**config.mk**
```make
export PLATFORM = ihp-sg13g2
export DESIGN_NAME = half_period_meter
export DESIGN_NICKNAME = d
export VERILOG_FILES = /design/src/rtl/half_period_meter_pkg.sv /design/src/rtl/half_period_meter_sync_edge_det.sv /design/src/rtl/half_period_meter.sv
export SDC_FILE = /design/constraint.sdc
export NUM_CORES = 1
export LEC_CHECK = 0
export BUFFER_PORTS_ARGS = -buffer_cell sg13g2_buf_4
export CELL_PAD_IN_SITES_DETAIL_PLACEMENT = 0
export CELL_PAD_IN_SITES_GLOBAL_PLACEMENT = 2
export CORE_ASPECT_RATIO = 1.25
export CORE_MARGIN = 20
export CORE_UTILIZATION = 43
export CTS_BUF_LIST = sg13g2_buf_16
export CTS_CLUSTER_DIAMETER = 150
export DETAILED_ROUTE_END_ITERATION = 16
export PLACE_DENSITY = 0.94
export SLEW_MARGIN = 20
export SYNTH_ARGS = -nofsm -noshare
export SYNTH_HDL_FRONTEND = slang
export SYNTH_SLANG_ARGS = --single-unit
```
**constraint.sdc**
```tcl
create_clock -name clk_in -period 3.07 [get_ports clk_in]
set_clock_uncertainty 0.15 [all_clocks]
set_input_delay 0.307 -clock clk_in [delete_from_list [all_inputs] [get_ports clk_in]]
set_output_delay 0.307 -clock clk_in [all_outputs]
set_load 0.03 [all_outputs]
```
**src/rtl/half_period_meter_pkg.sv**
```systemverilog
// Shared types for the half-period meter: FSM state encoding.
package half_period_meter_pkg;

  typedef enum logic [0:0] {
    ST_IDLE    = 1'b0,
    ST_MEASURE = 1'b1
  } state_e;

endpackage

```
**src/rtl/half_period_meter_sync_edge_det.sv**
```systemverilog
// Synchronizes an async level and flags either-polarity edges; edge_o is high
// SYNC_STAGES cycles after the input moves (consumer registers it), no backpressure.
module sync_edge_det #(
  parameter int SYNC_STAGES = 2
) (
  input  logic clk_i,
  input  logic rst_i,
  input  logic async_i,
  output logic edge_o
);

  logic [SYNC_STAGES-1:0] sync_q;
  logic [SYNC_STAGES-1:0] sync_d;
  logic                   dly_q;
  logic                   dly_d;

  always_comb begin
    sync_d = {sync_q[SYNC_STAGES-2:0], async_i};
    dly_d  = sync_q[SYNC_STAGES-1];
  end

  always_ff @(posedge clk_i) begin
    if (rst_i) begin
      sync_q <= '0;
      dly_q  <= 1'b0;
    end else begin
      sync_q <= sync_d;
      dly_q  <= dly_d;
    end
  end

  // Both flops are clean register outputs, so the XOR cannot glitch on metastability.
  assign edge_o = sync_q[SYNC_STAGES-1] ^ dly_q;

endmodule

```
**src/rtl/half_period_meter.sv**
```systemverilog
// Measures the half-period of an async square wave in divider-load units (N, f=fclk/2(N+1)).
// Result lands one cycle after the synchronized edge; free-running, no backpressure.
module half_period_meter
  import half_period_meter_pkg::*;
#(
  parameter int WIDTH       = 24,
  parameter int SYNC_STAGES = 2
) (
  input  logic             clk_in,
  input  logic             rst,
  input  logic             sig_in,
  output logic [WIDTH-1:0] measure_out,
  output logic             valid,
  output logic             locked,
  output logic             overflow
);

  logic             edge_det;
  state_e           state_q;
  state_e           state_d;
  logic [WIDTH-1:0] cnt_q;
  logic [WIDTH-1:0] cnt_d;
  logic [WIDTH-1:0] meas_q;
  logic [WIDTH-1:0] meas_d;
  logic             valid_q;
  logic             valid_d;
  logic             locked_q;
  logic             locked_d;
  logic             ovf_q;
  logic             ovf_d;
  logic             have_meas_q;
  logic             have_meas_d;
  logic             cnt_max;

  sync_edge_det #(
    .SYNC_STAGES(SYNC_STAGES)
  ) u_sync_edge_det (
    .clk_i  (clk_in),
    .rst_i  (rst),
    .async_i(sig_in),
    .edge_o (edge_det)
  );

  assign cnt_max = (cnt_q == {WIDTH{1'b1}});

  always_ff @(posedge clk_in) begin
    if (rst) begin
      state_q <= ST_IDLE;
    end else begin
      state_q <= state_d;
    end
  end

  always_comb begin
    state_d = state_q;
    case (state_q)
      ST_IDLE: begin
        if (edge_det) begin
          state_d = ST_MEASURE;
        end
      end
      ST_MEASURE: begin
        if (!edge_det && cnt_max) begin
          state_d = ST_IDLE;
        end
      end
      default: state_d = ST_IDLE;
    endcase
  end

  // An edge always wins over the counter saturating in the same cycle.
  always_comb begin
    cnt_d       = cnt_q;
    meas_d      = meas_q;
    valid_d     = 1'b0;
    locked_d    = locked_q;
    ovf_d       = ovf_q;
    have_meas_d = have_meas_q;
    case (state_q)
      ST_IDLE: begin
        if (edge_det) begin
          cnt_d = '0;
        end
      end
      ST_MEASURE: begin
        if (edge_det) begin
          meas_d      = cnt_q;
          valid_d     = 1'b1;
          ovf_d       = 1'b0;
          cnt_d       = '0;
          locked_d    = have_meas_q && (cnt_q == meas_q);
          have_meas_d = 1'b1;
        end else if (cnt_max) begin
          ovf_d       = 1'b1;
          locked_d    = 1'b0;
          have_meas_d = 1'b0;
        end else begin
          cnt_d = cnt_q + WIDTH'(1);
        end
      end
      default: begin
        cnt_d = '0;
      end
    endcase
  end

  always_ff @(posedge clk_in) begin
    if (rst) begin
      cnt_q       <= '0;
      meas_q      <= '0;
      valid_q     <= 1'b0;
      locked_q    <= 1'b0;
      ovf_q       <= 1'b0;
      have_meas_q <= 1'b0;
    end else begin
      cnt_q       <= cnt_d;
      meas_q      <= meas_d;
      valid_q     <= valid_d;
      locked_q    <= locked_d;
      ovf_q       <= ovf_d;
      have_meas_q <= have_meas_d;
    end
  end

  assign measure_out = meas_q;
  assign valid       = valid_q;
  assign locked      = locked_q;
  assign overflow    = ovf_q;

endmodule

```
# Word level (Yosys, flattened, before mapping)

Index checks and enable logic that the tools add are counted.
W data, S select, Z words.

Latch bits: 0
Memory bits (read-only): 0
Word-level logic and storage cells: 36
Memories: 0
Bits in writable memories: 0
Output and inout bits: 27
Register bits after elaboration: 56
Bits of input ports: 3

Divide/modulo/power cells: 0
Magnitude comparators: 0
Add/sub/neg operators: 1
Shift operators: 0
Multiply operators: 0
Reductions and logical operators: 8
Eq/ne operators: 4
Mux-type cells: 12
Bitwise operators: 2

Operator list:

| kind                    | number |
|---|---|
| $mux W24                | 3 |
| $pmux W24 S2            | 1 |
| $add A24 B1 Y24 const B | 1 |
| $eq A24 B24 Y1          | 1 |
| $eq A24 B24 Y1 const B  | 1 |
| $mux W1                 | 7 |
| $reduce_and A2 Y1       | 3 |
| $ne A3 B3 Y1 const B    | 1 |
| $logic_and A1 B1 Y1     | 2 |
| $ne A2 B2 Y1 const B    | 1 |
| $pmux W1 S2             | 1 |
| $reduce_bool A2 Y1      | 1 |
| $reduce_or A2 Y1        | 1 |
| $logic_not A1 Y1        | 1 |
| $not A1 Y1              | 1 |
| $xor A1 B1 Y1           | 1 |

# Logic depth before layout (Yosys ltp)

Gate-level depths: netlist of the first run.

Depth after elaboration: 5
Gate-level depth with buffers: 7
Depth with buffers taken out: 5

# Modules after synthesis

A second synthesis of the first run with hierarchy kept.

Cell total of the unflattened synthesis: 311
Area total of the unflattened synthesis: 5229.1 sq um

Modules (own cells, without submodules):

| module            | area each (sq um) | instances | cells an instance | seq. area each (sq um) |
|---|---|---|---|---|
| half_period_meter | 5033.1            | 1         | 303               | 2596.4 |
| sync_edge_det     | 196.0             | 1         | 8                 | 147.0 |

# Least setup slack after synthesis of the first run

OpenSTA, ideal clock, no wires.

Path kind: reg2reg
From: reg cnt_q[13]
To: reg cnt_q[4]
Arrival: 1.094 ns
Path buffers: 1
Period minus slack after synthesis: 1.365 ns
Path slack: 1.705 ns
Required time: 2.799 ns
Cell stages (with the launch flop): 7
Setup time: 0.121 ns
Path through: dfrbpq_1 > nand4_1 > nor4_2 > buf_8 > a21oi_1 > xnor2_1 > nor2_2

Word-level cells in the longest chain between the ends: 3

RTL lines:

| element                     | line                     | RTL |
|---|---|---|
| start: declaration          | half_period_meter.sv:21  | `logic [WIDTH-1:0] cnt_q;` |
| start signal: assignment    | half_period_meter.sv:116 | `cnt_q <= cnt_d;` |
| $eq A24 B24 Y1              | half_period_meter.sv:44  | `assign cnt_max = (cnt_q == {WIDTH{1'b1}});` |
| $ne A3 B3 Y1 (no line)      | n/a                      |  |
| $reduce_and A2 Y1 (no line) | n/a                      |  |

Every way passes these cells.
A chain may end at the register's enable or synchronous reset.

# Final worst setup path of the first run

From: reg cnt_q[13]
To: reg cnt_q[3]

The elaborated chain is that of the path after synthesis.

==> results of run 1 <==
==> how the worst max path moves through the flow <==
stage                                         startpoint                          end  slack [ns]  depth (start not counted)
detailed placement                cnt_q[13]$_SDFFE_PP0P_        cnt_q[3]$_SDFFE_PP0P_        1.35                          6
global route                      cnt_q[18]$_SDFFE_PP0P_        cnt_q[3]$_SDFFE_PP0P_        1.18                          6
CTS                               cnt_q[13]$_SDFFE_PP0P_        cnt_q[3]$_SDFFE_PP0P_        1.34                          6
floorplan                         cnt_q[13]$_SDFFE_PP0P_        cnt_q[4]$_SDFFE_PP0P_        1.71                          6
finish                            cnt_q[13]$_SDFFE_PP0P_        cnt_q[3]$_SDFFE_PP0P_        1.34                          6
global placement    u_sync_edge_det.sync_q[1]$_SDFF_PP0_  measure_out[7]$_SDFFE_PP0P_        1.39                          6
==> cell usage in the layout (no fill, tap or decap), drive strengths merged <==
master and instances:
a21o 1, nor2b 4, nand2 58, inv 7, and2 5, nor2 25, o21ai 3, nand2b 5
buf 53, tiehi 56, nand4 12, or3 1, or4 1, a21oi 40, dfrbpq 56, nor3 12
and3 1, xor2 13, and4 4, nand3 10, xnor2 26, or2 1, nor4 8
==> kinds of logic (layout without fill, tap and decap cells) <==
family	Yosys count	after routing	share of synthesized area [%]
flops	56	56	52.87
xor+xnor	39	39	10.91
buf+inv	22	60	3.357
compound gates	44	44	7.867
simple gates	147	147	24.86
other cells	1	56	0.1399
==> through the flow <==
step           setup slack [ns]  utilization, %  hold slack, ns  instances  instance area [sq um]
4_1_cts                   1.337           55.69          0.1131        402                   6390
2_1_floorplan             1.705               -         0.09636        364                   5588
3_5_place_dp              1.355           52.13          0.1066        393                   5982
3_3_place_gp              1.392           52.13          0.1004        393                   5982
6_report                  1.345           55.69          0.1099        402                   6390
5_1_grt                   1.183           55.69          0.1315        402                   6390
==> cell type report <==
class,count,area share (%)
flip-flops and latches,56,42.93
tie cells,56,6.360
repair buffers,44,8.291
clock buffers,9,6.388
inverters,7,0.5963
multi-input cells,230,35.43
==> per-layer routing <==
metal	GRT usage, %	vias up
Metal1	-	1217
Metal2	16.52	964
Metal3	8.147	25
Metal4	0	0
Metal5	0	-
==> sequential cells by signal, summed over array words and instances, names as in the netlist <==
signal / count
overflow: 1
have_meas_q: 1
cnt_q: 24
valid: 1
u_sync_edge_det.sync_q: 2
state_q: 1
locked: 1
u_sync_edge_det.dly_q: 1
measure_out: 24
==> critical path, stage by stage, from the launching register on <==
cell and delay (ns):
dfrbpq_1 0.23, nand4_1 0.25, nor4_2 0.37, buf_1 0.24, a21oi_2 0.18, xnor2_1 0.14
nor2_2 0.05
==> cells in the mapped netlist <==
master | instances | area share, %
nand2_1 | 58 | 8.1
dfrbpq_1 | 56 | 53
a21oi_1 | 39 | 6.8
xnor2_1 | 26 | 7.3
nor2_1 | 21 | 2.9
xor2_1 | 13 | 3.6
nand4_1 | 12 | 2.5
buf_1 | 11 | 1.5
nor3_1 | 11 | 1.9
nand3_1 | 10 | 1.7
inv_1 | 7 | 0.73
nor4_1 | 7 | 1.5
and2_1 | 5 | 0.87
nand2b_1 | 5 | 0.87
and4_1 | 4 | 1.1
nor2_2 | 4 | 0.84
nor2b_1 | 4 | 0.70
o21ai_1 | 3 | 0.52
buf_2 | 2 | 0.35
a21o_1 | 1 | 0.24
a21oi_2 | 1 | 0.28
and3_1 | 1 | 0.24
buf_4 | 1 | 0.28
buf_8 | 1 | 0.45
nor3_2 | 1 | 0.31
nor4_2 | 1 | 0.42
or2_2 | 1 | 0.21
or3_1 | 1 | 0.24
or4_2 | 1 | 0.31
tiehi | 1 | 0.14
==> where the power goes <==
group	switching [uW]	internal, uW	total [uW]
clock	200	426	627
sequential	3.34	994	997
combinational	25.8	7.39	33.3
total	230	1430	1660
==> flow_metrics.env, run 1 <==
export IMPL_status="complete, no violations"
export IMPL_grt_max_degree=9
export IMPL_crit_path_start_kind="flop"
export IMPL_min_period_ns=1.725
export IMPL_rsz0062_at_grt="false"
export IMPL_wl_metal3_mm=3.692
export IMPL_relSlewSlack_pct=84.53
export IMPL_ys_ff_latch=56
export IMPL_wl_per_cell_microns=23.16
export IMPL_grt_pass1_wl_mm=14.71
export IMPL_worst_pin_slew_ns=0.3878
export IMPL_multi_input_area_sq_mm=0.002264
export IMPL_finalCritPeriodShare_pct=56.20
export IMPL_end_kind="flop"
export IMPL_cts_buffers=9
export IMPL_drv_fanout=0
export IMPL_coreArea_sq_mm=0.01147
export IMPL_reg2reg_depth=6
export IMPL_route_metal4_wl_microns=151
export IMPL_drt_metal2_wl_mm=5.465
export IMPL_min_to="u_sync_edge_det.sync_q[1]$_SDFF_PP0_"
export IMPL_detail_route_vias_per_cell=5.488
export IMPL_clock_fmax_mhz=579.6
export IMPL_drive_gt1_share_pct=11.69
export IMPL_first_global_vias=2285
export IMPL_first_pass_iters=4
export IMPL_ant_nets=0
export IMPL_max_cap_violations=0
export IMPL_grtUsageTotal_pct=5.877
export IMPL_synth_area_per_cell_sq_um=16.79
export IMPL_clk_pin_slew_worst_paths_ns=0.02
export IMPL_tritoncts="done"
export IMPL_hold_viol=0
export IMPL_initial_core_util_pct=45.22
export IMPL_top_layer_used="Metal4"
export IMPL_dp_hpwl_mm=7.234
export IMPL_cts_hold_buffers=0
export IMPL_yosysWarnings=1
export IMPL_place_gp_congestion=0.4793
export IMPL_antennaDiodeCount=0
export IMPL_synth_cell_type_count=30
export IMPL_power_density_mw_per_mm2=259.3
export IMPL_hold_class="reg2reg"
export IMPL_num_tap_cells=0
export IMPL_syn_cell_area_sq_mm=0.005189
export IMPL_peakVddDrop_uv=4764
export IMPL_std_cell_rows=31
export IMPL_clock_latency_ns=0.16
export IMPL_cts_root_to_sink_buffers=2
export IMPL_synth_seq_area_share_pct=52.87
export IMPL_setup_viol=0
export IMPL_cts_sinks=56
export IMPL_port_buffers=29
export IMPL_drt_iter0_drc=70
export IMPL_postCtsSetupRepairBufs=0
export IMPL_nets=407
export IMPL_num_io_pins=30
export IMPL_cts_root_buffer="buf_16"
export IMPL_worstSetupPathType="reg2reg"
export IMPL_synthCells=309
export IMPL_routed_wl_mm=9.309
export IMPL_total_power_uw=1657
export IMPL_seq_area_sq_mm=0.002743
export IMPL_report_final_slew_viol_count=0
export IMPL_timing_rr_start="cnt_q[13]$_SDFFE_PP0P_"
export IMPL_die_y_microns=162.8
export IMPL_cp_arrival_ns=1.62
export IMPL_worstReg2RegEnd="cnt_q[3]$_SDFFE_PP0P_"
export IMPL_nFillCells=665
export IMPL_p_leak_uw=0.3437
export IMPL_vias=2206
export IMPL_cp_max_fo=8
export IMPL_r2r_slack_ns=1.34
export IMPL_required_ns=2.96
export IMPL_die_w_microns=138.3
export IMPL_grt_ovfl_total=0
export IMPL_hold_depth=1
export IMPL_antenna_found_initial=0
export IMPL_min_from="u_sync_edge_det.sync_q[0]$_SDFF_PP0_"
export IMPL_fp_dieArea_sq_mm=0.02251
export IMPL_fin_setup_tns_ns=0
export IMPL_cts_htree_levels=3
export IMPL_syn2layout_area_growth_pct=23.15
export IMPL_post_route_drc_count=0
export IMPL_ctsResizeCount=0
Power figures use the tool's default switching activity.
==> inputs of run 2 (changes only) <==
--- a/config.mk
+++ b/config.mk
@@ -10,11 +10,11 @@
 export CELL_PAD_IN_SITES_GLOBAL_PLACEMENT = 2
 export CORE_ASPECT_RATIO = 1.25
 export CORE_MARGIN = 20
-export CORE_UTILIZATION = 43
+export CORE_UTILIZATION = 36
 export CTS_BUF_LIST = sg13g2_buf_16
 export CTS_CLUSTER_DIAMETER = 150
 export DETAILED_ROUTE_END_ITERATION = 16
-export PLACE_DENSITY = 0.94
+export PLACE_DENSITY = 0.85
 export SLEW_MARGIN = 20
 export SYNTH_ARGS = -nofsm -noshare
 export SYNTH_HDL_FRONTEND = slang
==> constraint.sdc (replaced) <==
create_clock -name clk_in -period 1.45 [get_ports clk_in]
set_clock_uncertainty 0.15 [all_clocks]
set_input_delay 0.145 -clock clk_in [delete_from_list [all_inputs] [get_ports clk_in]]
set_output_delay 0.145 -clock clk_in [all_outputs]
set_load 0.03 [all_outputs]
==> run 2 against run 1 <==
Non-clock buffer count up 42. Combinational power up 150%. Cell count up 10%. Fmax up 23%. Utilization down 6.6 points.
==> flow_metrics.env, run 2 (synthesized netlist as in run 1, its figures left out) <==
export IMPL_grt_pass1_wl_mm=15.83
export IMPL_drive_gt1_share_pct=12.39
export IMPL_first_pass_iters=4
export IMPL_min_from="u_sync_edge_det.sync_q[0]$_SDFF_PP0_"
export IMPL_finalCritPeriodShare_pct=96.51
export IMPL_nets=449
export IMPL_max_cap_violations=0
export IMPL_hold_depth=1
export IMPL_worstSetupPathType="reg2reg"
export IMPL_port_buffers=29
export IMPL_antennaDiodeCount=0
export IMPL_tritoncts="done"
export IMPL_vias=2422
export IMPL_nFillCells=835
export IMPL_post_route_drc_count=0
export IMPL_peakVddDrop_uv=11180
export IMPL_num_io_pins=30
export IMPL_setup_viol=0
export IMPL_worst_slack_ns=0.05057
export IMPL_dp_slack_ns=0.05862
export IMPL_num_tap_cells=0
export IMPL_timing_rr_start="cnt_q[18]$_SDFFE_PP0P_"
export IMPL_clock_latency_ns=0.16
export IMPL_antenna_found_initial=0
export IMPL_drv_fanout=0
export IMPL_relSlewSlack_pct=89.86
export IMPL_route_metal4_wl_microns=214
export IMPL_fin_setup_tns_ns=0
export IMPL_fp_dieArea_sq_mm=0.02568
export IMPL_crit_path_start_kind="flop"
export IMPL_cts_sinks=56
export IMPL_coreArea_sq_mm=0.01376
export IMPL_dp_hpwl_mm=7.922
export IMPL_wl_metal3_mm=3.838
export IMPL_status="complete, no violations"
export IMPL_grt_ovfl_total=0
export IMPL_detail_route_vias_per_cell=5.455
export IMPL_grtUsageTotal_pct=5.535
export IMPL_routed_wl_mm=9.969
export IMPL_std_cell_rows=34
export IMPL_hold_class="reg2reg"
export IMPL_cp_arrival_ns=1.29
export IMPL_cts_root_to_sink_buffers=2
export IMPL_place_gp_congestion=0.4712
export IMPL_clk_pin_slew_worst_paths_ns=0.02
export IMPL_grt_max_degree=9
export IMPL_die_y_microns=174.2
export IMPL_reg2reg_depth=7
export IMPL_end_kind="flop"
export IMPL_layout_common_cells="58 x nand2_1, 56 x tiehi, 55 x dfrbpq_1, 49 x buf_1, 39 x a21oi_1"
export IMPL_worst_pin_slew_ns=0.2544
export IMPL_cp_max_fo=8
export IMPL_cts_root_buffer="buf_16"
export IMPL_first_global_vias=2514
export IMPL_rsz0062_at_grt="false"
export IMPL_layout_commonest_cell="nand2_1"
export IMPL_clock_fmax_mhz=714.6
export IMPL_drt_metal2_wl_mm=5.915
export IMPL_hold_viol=0
export IMPL_required_ns=1.34
export IMPL_ant_nets=0
export IMPL_die_w_microns=147.4
export IMPL_drt_iter0_drc=118
export IMPL_initial_core_util_pct=37.72
export IMPL_wl_per_cell_microns=22.45
export IMPL_cts_htree_levels=3
export IMPL_min_period_ns=1.399
export IMPL_crit_start="cnt_q[18]$_SDFFE_PP0P_"
export IMPL_power_density_mw_per_mm2=523.1
export IMPL_cts_buffers=9
export IMPL_p_leak_uw=0.4667
export IMPL_report_final_slew_viol_count=0
export IMPL_syn2layout_area_growth_pct=30.10
## run 2: changes by cell type in the layout (fill, tap and decap cells not counted)
cell / change
dfrbpq_1: -1
buf_2: +4
dfrbpq_2: +1
buf_4: +1
nand2b_2: +1
nand2b_1: -1
dlygate4sd3_1: +2
buf_1: +34
buf_8: +1
## run 2: layer usage
metal	global-route usage [%]	vias to the layer above	part of all wire, %
Metal3	7.836	46	38
Metal4	0	0	2.1
Metal2	15.16	1070	59
Metal5	0	-	0
Metal1	-	1306	-
## run 2: per-stage QoR
| stage | util, % | total power (uW) | instances | hold slack [ns] | instance area [sq um] |
|---|---|---|---|---|---|
| finish | 49.08 | 3531 | 444 | 0.1072 | 6751 |
| global route | 49.08 | 3617 | 444 | 0.1348 | 6751 |
| CTS | 48.73 | 3558 | 440 | 0.1087 | 6704 |
| detailed placement | 45.53 | 2202 | 429 | 0.1014 | 6263 |
| global placement | 45.53 | 2201 | 429 | 0.09926 | 6263 |
| floorplan | - | 2175 | 364 | 0.08513 | 5588 |
## run 2: area by class of cell
type	count	area, sq um	share of cell area [%]
inverter	7	38.10	0.5644
tie	56	406.4	6.020
clock buffer	9	408.2	6.047
sequential	56	2745	40.66
multi-input combinational	230	2270	33.62
timing repair buffer	86	883.6	13.09
## run 2: worst max-delay path, cell delays in order (launching register included)
cell and delay, ns:
dfrbpq_1 0.20, nand4_1 0.22, nor4_2 0.23, buf_8 0.14
a21oi_2 0.06, buf_4 0.11, a21oi_1 0.08, nand2b_1 0.08
## run 2: final timing paths
kind,slack [ns],endpoint
worst min-delay path,0.11,u_sync_edge_det.sync_q[1]$_SDFF_PP0_
worst min register to register,0.11,u_sync_edge_det.sync_q[1]$_SDFF_PP0_
worst max register to register,0.05,cnt_q[8]$_SDFFE_PP0P_
worst max-delay path,0.05,cnt_q[8]$_SDFFE_PP0P_
## run 2: where the power goes
part           switching [uW]  internal (uW)
logic                    59.1           23.2
registers                5.23           2100
clock network             437            902
total                     501           3030
## run 2: what timing repair did
action | CTS | global route
setup buffers | 0 | 4
setup endpoints to repair | 0 | 25
hold buffers | 2 | 0
gates resized for setup | 0 | 4
endpoints found under the hold margin | 4 | 0
==> inputs of run 3 (changes only) <==
--- a/config.mk
+++ b/config.mk
@@ -9,12 +9,12 @@
 export CELL_PAD_IN_SITES_DETAIL_PLACEMENT = 0
 export CELL_PAD_IN_SITES_GLOBAL_PLACEMENT = 2
 export CORE_ASPECT_RATIO = 1.25
-export CORE_MARGIN = 20
 export CORE_UTILIZATION = 36
 export CTS_BUF_LIST = sg13g2_buf_16
 export CTS_CLUSTER_DIAMETER = 150
 export DETAILED_ROUTE_END_ITERATION = 16
 export PLACE_DENSITY = 0.85
+export SKIP_LAST_GASP = 1
 export SLEW_MARGIN = 20
 export SYNTH_ARGS = -nofsm -noshare
 export SYNTH_HDL_FRONTEND = slang
==> run 3 against run 2 <==
Sequential share of layout area rose by 0.061 points. Combinational power increased by 5.6%. Hold slack got worse by 0.0014 ns. Clock-buffer cell count stayed put. Via count shrank 2.4%. Non-clock buffer count decreased by 2. Worst setup slack gained 0.034 ns. Clock power barely moved. Final area down 0.21%. Wire length decreased by 1.1%. Fmax is 2.5% higher. Register-to-register slack improved by 0.03 ns. Largest power group unchanged. Highest routed layer unchanged.
==> flow_metrics.env, run 3 (synthesized netlist as in run 1, its figures left out) <==
export IMPL_p_leak_uw=0.4941
export IMPL_nets=447
export IMPL_min_period_ns=1.366
export IMPL_relSlewSlack_pct=86.77
export IMPL_wl_per_cell_microns=22.30
export IMPL_min_from="u_sync_edge_det.sync_q[0]$_SDFF_PP0_"
export IMPL_place_area_sq_mm=0.006271
export IMPL_worst_slack_ns=0.08438
export IMPL_grt_pass1_wl_mm=15.70
export IMPL_crit_path_start_kind="flop"
export IMPL_clk_pin_slew_worst_paths_ns=0.02
export IMPL_die_w_microns=142.4
export IMPL_drt_iter0_drc=98
export IMPL_fp_dieArea_sq_mm=0.02410
export IMPL_ant_nets=0
export IMPL_drv_fanout=0
export IMPL_grt_max_degree=9
export IMPL_setup_viol=0
export IMPL_grt_ovfl_total=0
export IMPL_cts_root_buffer="buf_16"
export IMPL_cp_max_fo=8
export IMPL_syn2layout_area_growth_pct=29.83
export IMPL_hold_viol=0
export IMPL_required_ns=1.35
export IMPL_hold_class="reg2reg"
export IMPL_dp_hpwl_mm=7.804
export IMPL_post_route_cell_area_sq_mm=0.006737
export IMPL_detail_route_vias_per_cell=5.351
export IMPL_routed_wl_mm=9.856
export IMPL_cp_top_family="simple AND/OR/NAND/NOR gates"
export IMPL_worstPathCellList="nand4_1, or3_1, buf_1, or4_2, nand3_1, o21ai_1"
export IMPL_peakVddDrop_uv=12490
export IMPL_grtUsageTotal_pct=5.902
export IMPL_post_route_drc_count=0
export IMPL_worstSetupPathType="reg2reg"
export IMPL_antennaDiodeCount=0
export IMPL_worst_pin_slew_ns=0.3318
export IMPL_place_gp_congestion=0.4626
export IMPL_vias=2365
export IMPL_finalCritPeriodShare_pct=94.18
export IMPL_worstReg2RegEnd="cnt_q[16]$_SDFFE_PP0P_"
export IMPL_tritoncts="done"
export IMPL_seq_area_sq_mm=0.002743
export IMPL_status="complete, no violations"
export IMPL_min_to="u_sync_edge_det.sync_q[1]$_SDFF_PP0_"
export IMPL_instances_no_fill=442
export IMPL_nFillCells=862
export IMPL_r2r_slack_ns=0.08
export IMPL_first_global_vias=2398
export IMPL_std_cell_rows=35
export IMPL_clock_fmax_mhz=732.3
export IMPL_drive_gt1_share_pct=11.99
export IMPL_die_y_microns=169.2
export IMPL_num_tap_cells=0
export IMPL_cpMaxStageDelayCell="or3_1"
export IMPL_dp_cells=429
export IMPL_critPathBufInv=1
export IMPL_dp_slack_ns=0.04114
export IMPL_first_pass_iters=4
export IMPL_layout_common_cells="58 x nand2_1, 56 x dfrbpq_1, 56 x tiehi, 48 x buf_1, 39 x a21oi_1"
export IMPL_cts_root_to_sink_buffers=2
export IMPL_report_final_slew_viol_count=0
export IMPL_cts_htree_levels=3
export IMPL_post_route_util_pct=47.57
export IMPL_power_density_mw_per_mm2=524.6
export IMPL_hold_depth=1
export IMPL_timing_rr_start="cnt_q[5]$_SDFFE_PP0P_"
export IMPL_cts_buffers=9
export IMPL_layout_commonest_cell="nand2_1"
export IMPL_cp_arrival_ns=1.26
export IMPL_initial_core_util_pct=36.64
export IMPL_fin_setup_tns_ns=0
export IMPL_cpPeakStageDelay_ns=0.29
export IMPL_max_cap_violations=0
export IMPL_antenna_found_initial=0
export IMPL_multi_input_area_sq_mm=0.002268
export IMPL_reg2reg_depth=6
export IMPL_coreArea_sq_mm=0.01416
export IMPL_cts_sinks=56
export IMPL_clock_latency_ns=0.16
export IMPL_port_buffers=29
export IMPL_num_io_pins=30
export IMPL_end_kind="flop"
## run 3: changes by cell type in the layout (fill, tap and decap cells not counted), sizes merged
cell  before  now
buf       93   91
## run 3: final cells by class
class                           count  area share (%)
Clock buffer                        9           6.060
Inverter                            7          0.5656
Multi-Input combinational cell    230           33.67
Sequential cell                    56           40.72
Tie cell                           56           6.033
Timing Repair Buffer               84           12.95
## run 3: report_power, final
part           internal (uW)  switching (uW)  total, uW
Clock                    902             438       1340
Sequential              2100            2.74       2110
Combinational           25.8            61.1       87.0
## run 3: repair_timing
action | 4_1_cts | 5_1_grt
setup buffers | 0 | 2
endpoints found under the hold margin | 2 | 0
setup endpoints to repair | 0 | 22
hold buffers | 2 | 0
resized for setup | 0 | 1
## run 3: worst reg2reg max path, stage delays in order (launching register included)
cell	delay [ns]
dfrbpq_1	0.18
nand4_1	0.18
or3_1	0.29
buf_1	0.13
or4_2	0.21
nand3_1	0.06
o21ai_1	0.04
## run 3: layer usage
metal | global-route usage, % | routed length [microns] | up-vias
Metal1 | - | - | 1298
Metal2 | 15.93 | 5812 | 1031
Metal3 | 8.440 | 3862 | 36
Metal4 | 0 | 181 | 0
Metal5 | 0 | 0 | -
## run 3: per-stage QoR
stage / total power [uW] / hold WS (ns)
floorplan: 2175 / 0.08513
global placement: 2205 / 0.1047
detailed placement: 2205 / 0.1014
CTS: 3557 / 0.1082
finish: 3534 / 0.1058
global route: 3631 / 0.1238
## run 3: worst max-delay path by stage
stage,endpoint,cells past startpoint,start
final,cnt_q[16]$_SDFFE_PP0P_,6,cnt_q[5]$_SDFFE_PP0P_
after global routing,cnt_q[13]$_SDFFE_PP0P_,6,u_sync_edge_det.sync_q[1]$_SDFF_PP0_
after CTS,locked$_SDFFE_PP0P_,5,u_sync_edge_det.sync_q[1]$_SDFF_PP0_
after detailed placement,locked$_SDFFE_PP0P_,5,u_sync_edge_det.sync_q[1]$_SDFF_PP0_
after global placement,measure_out[21]$_SDFFE_PP0P_,5,u_sync_edge_det.sync_q[1]$_SDFF_PP0_
after floorplan,cnt_q[4]$_SDFFE_PP0P_,6,cnt_q[13]$_SDFFE_PP0P_
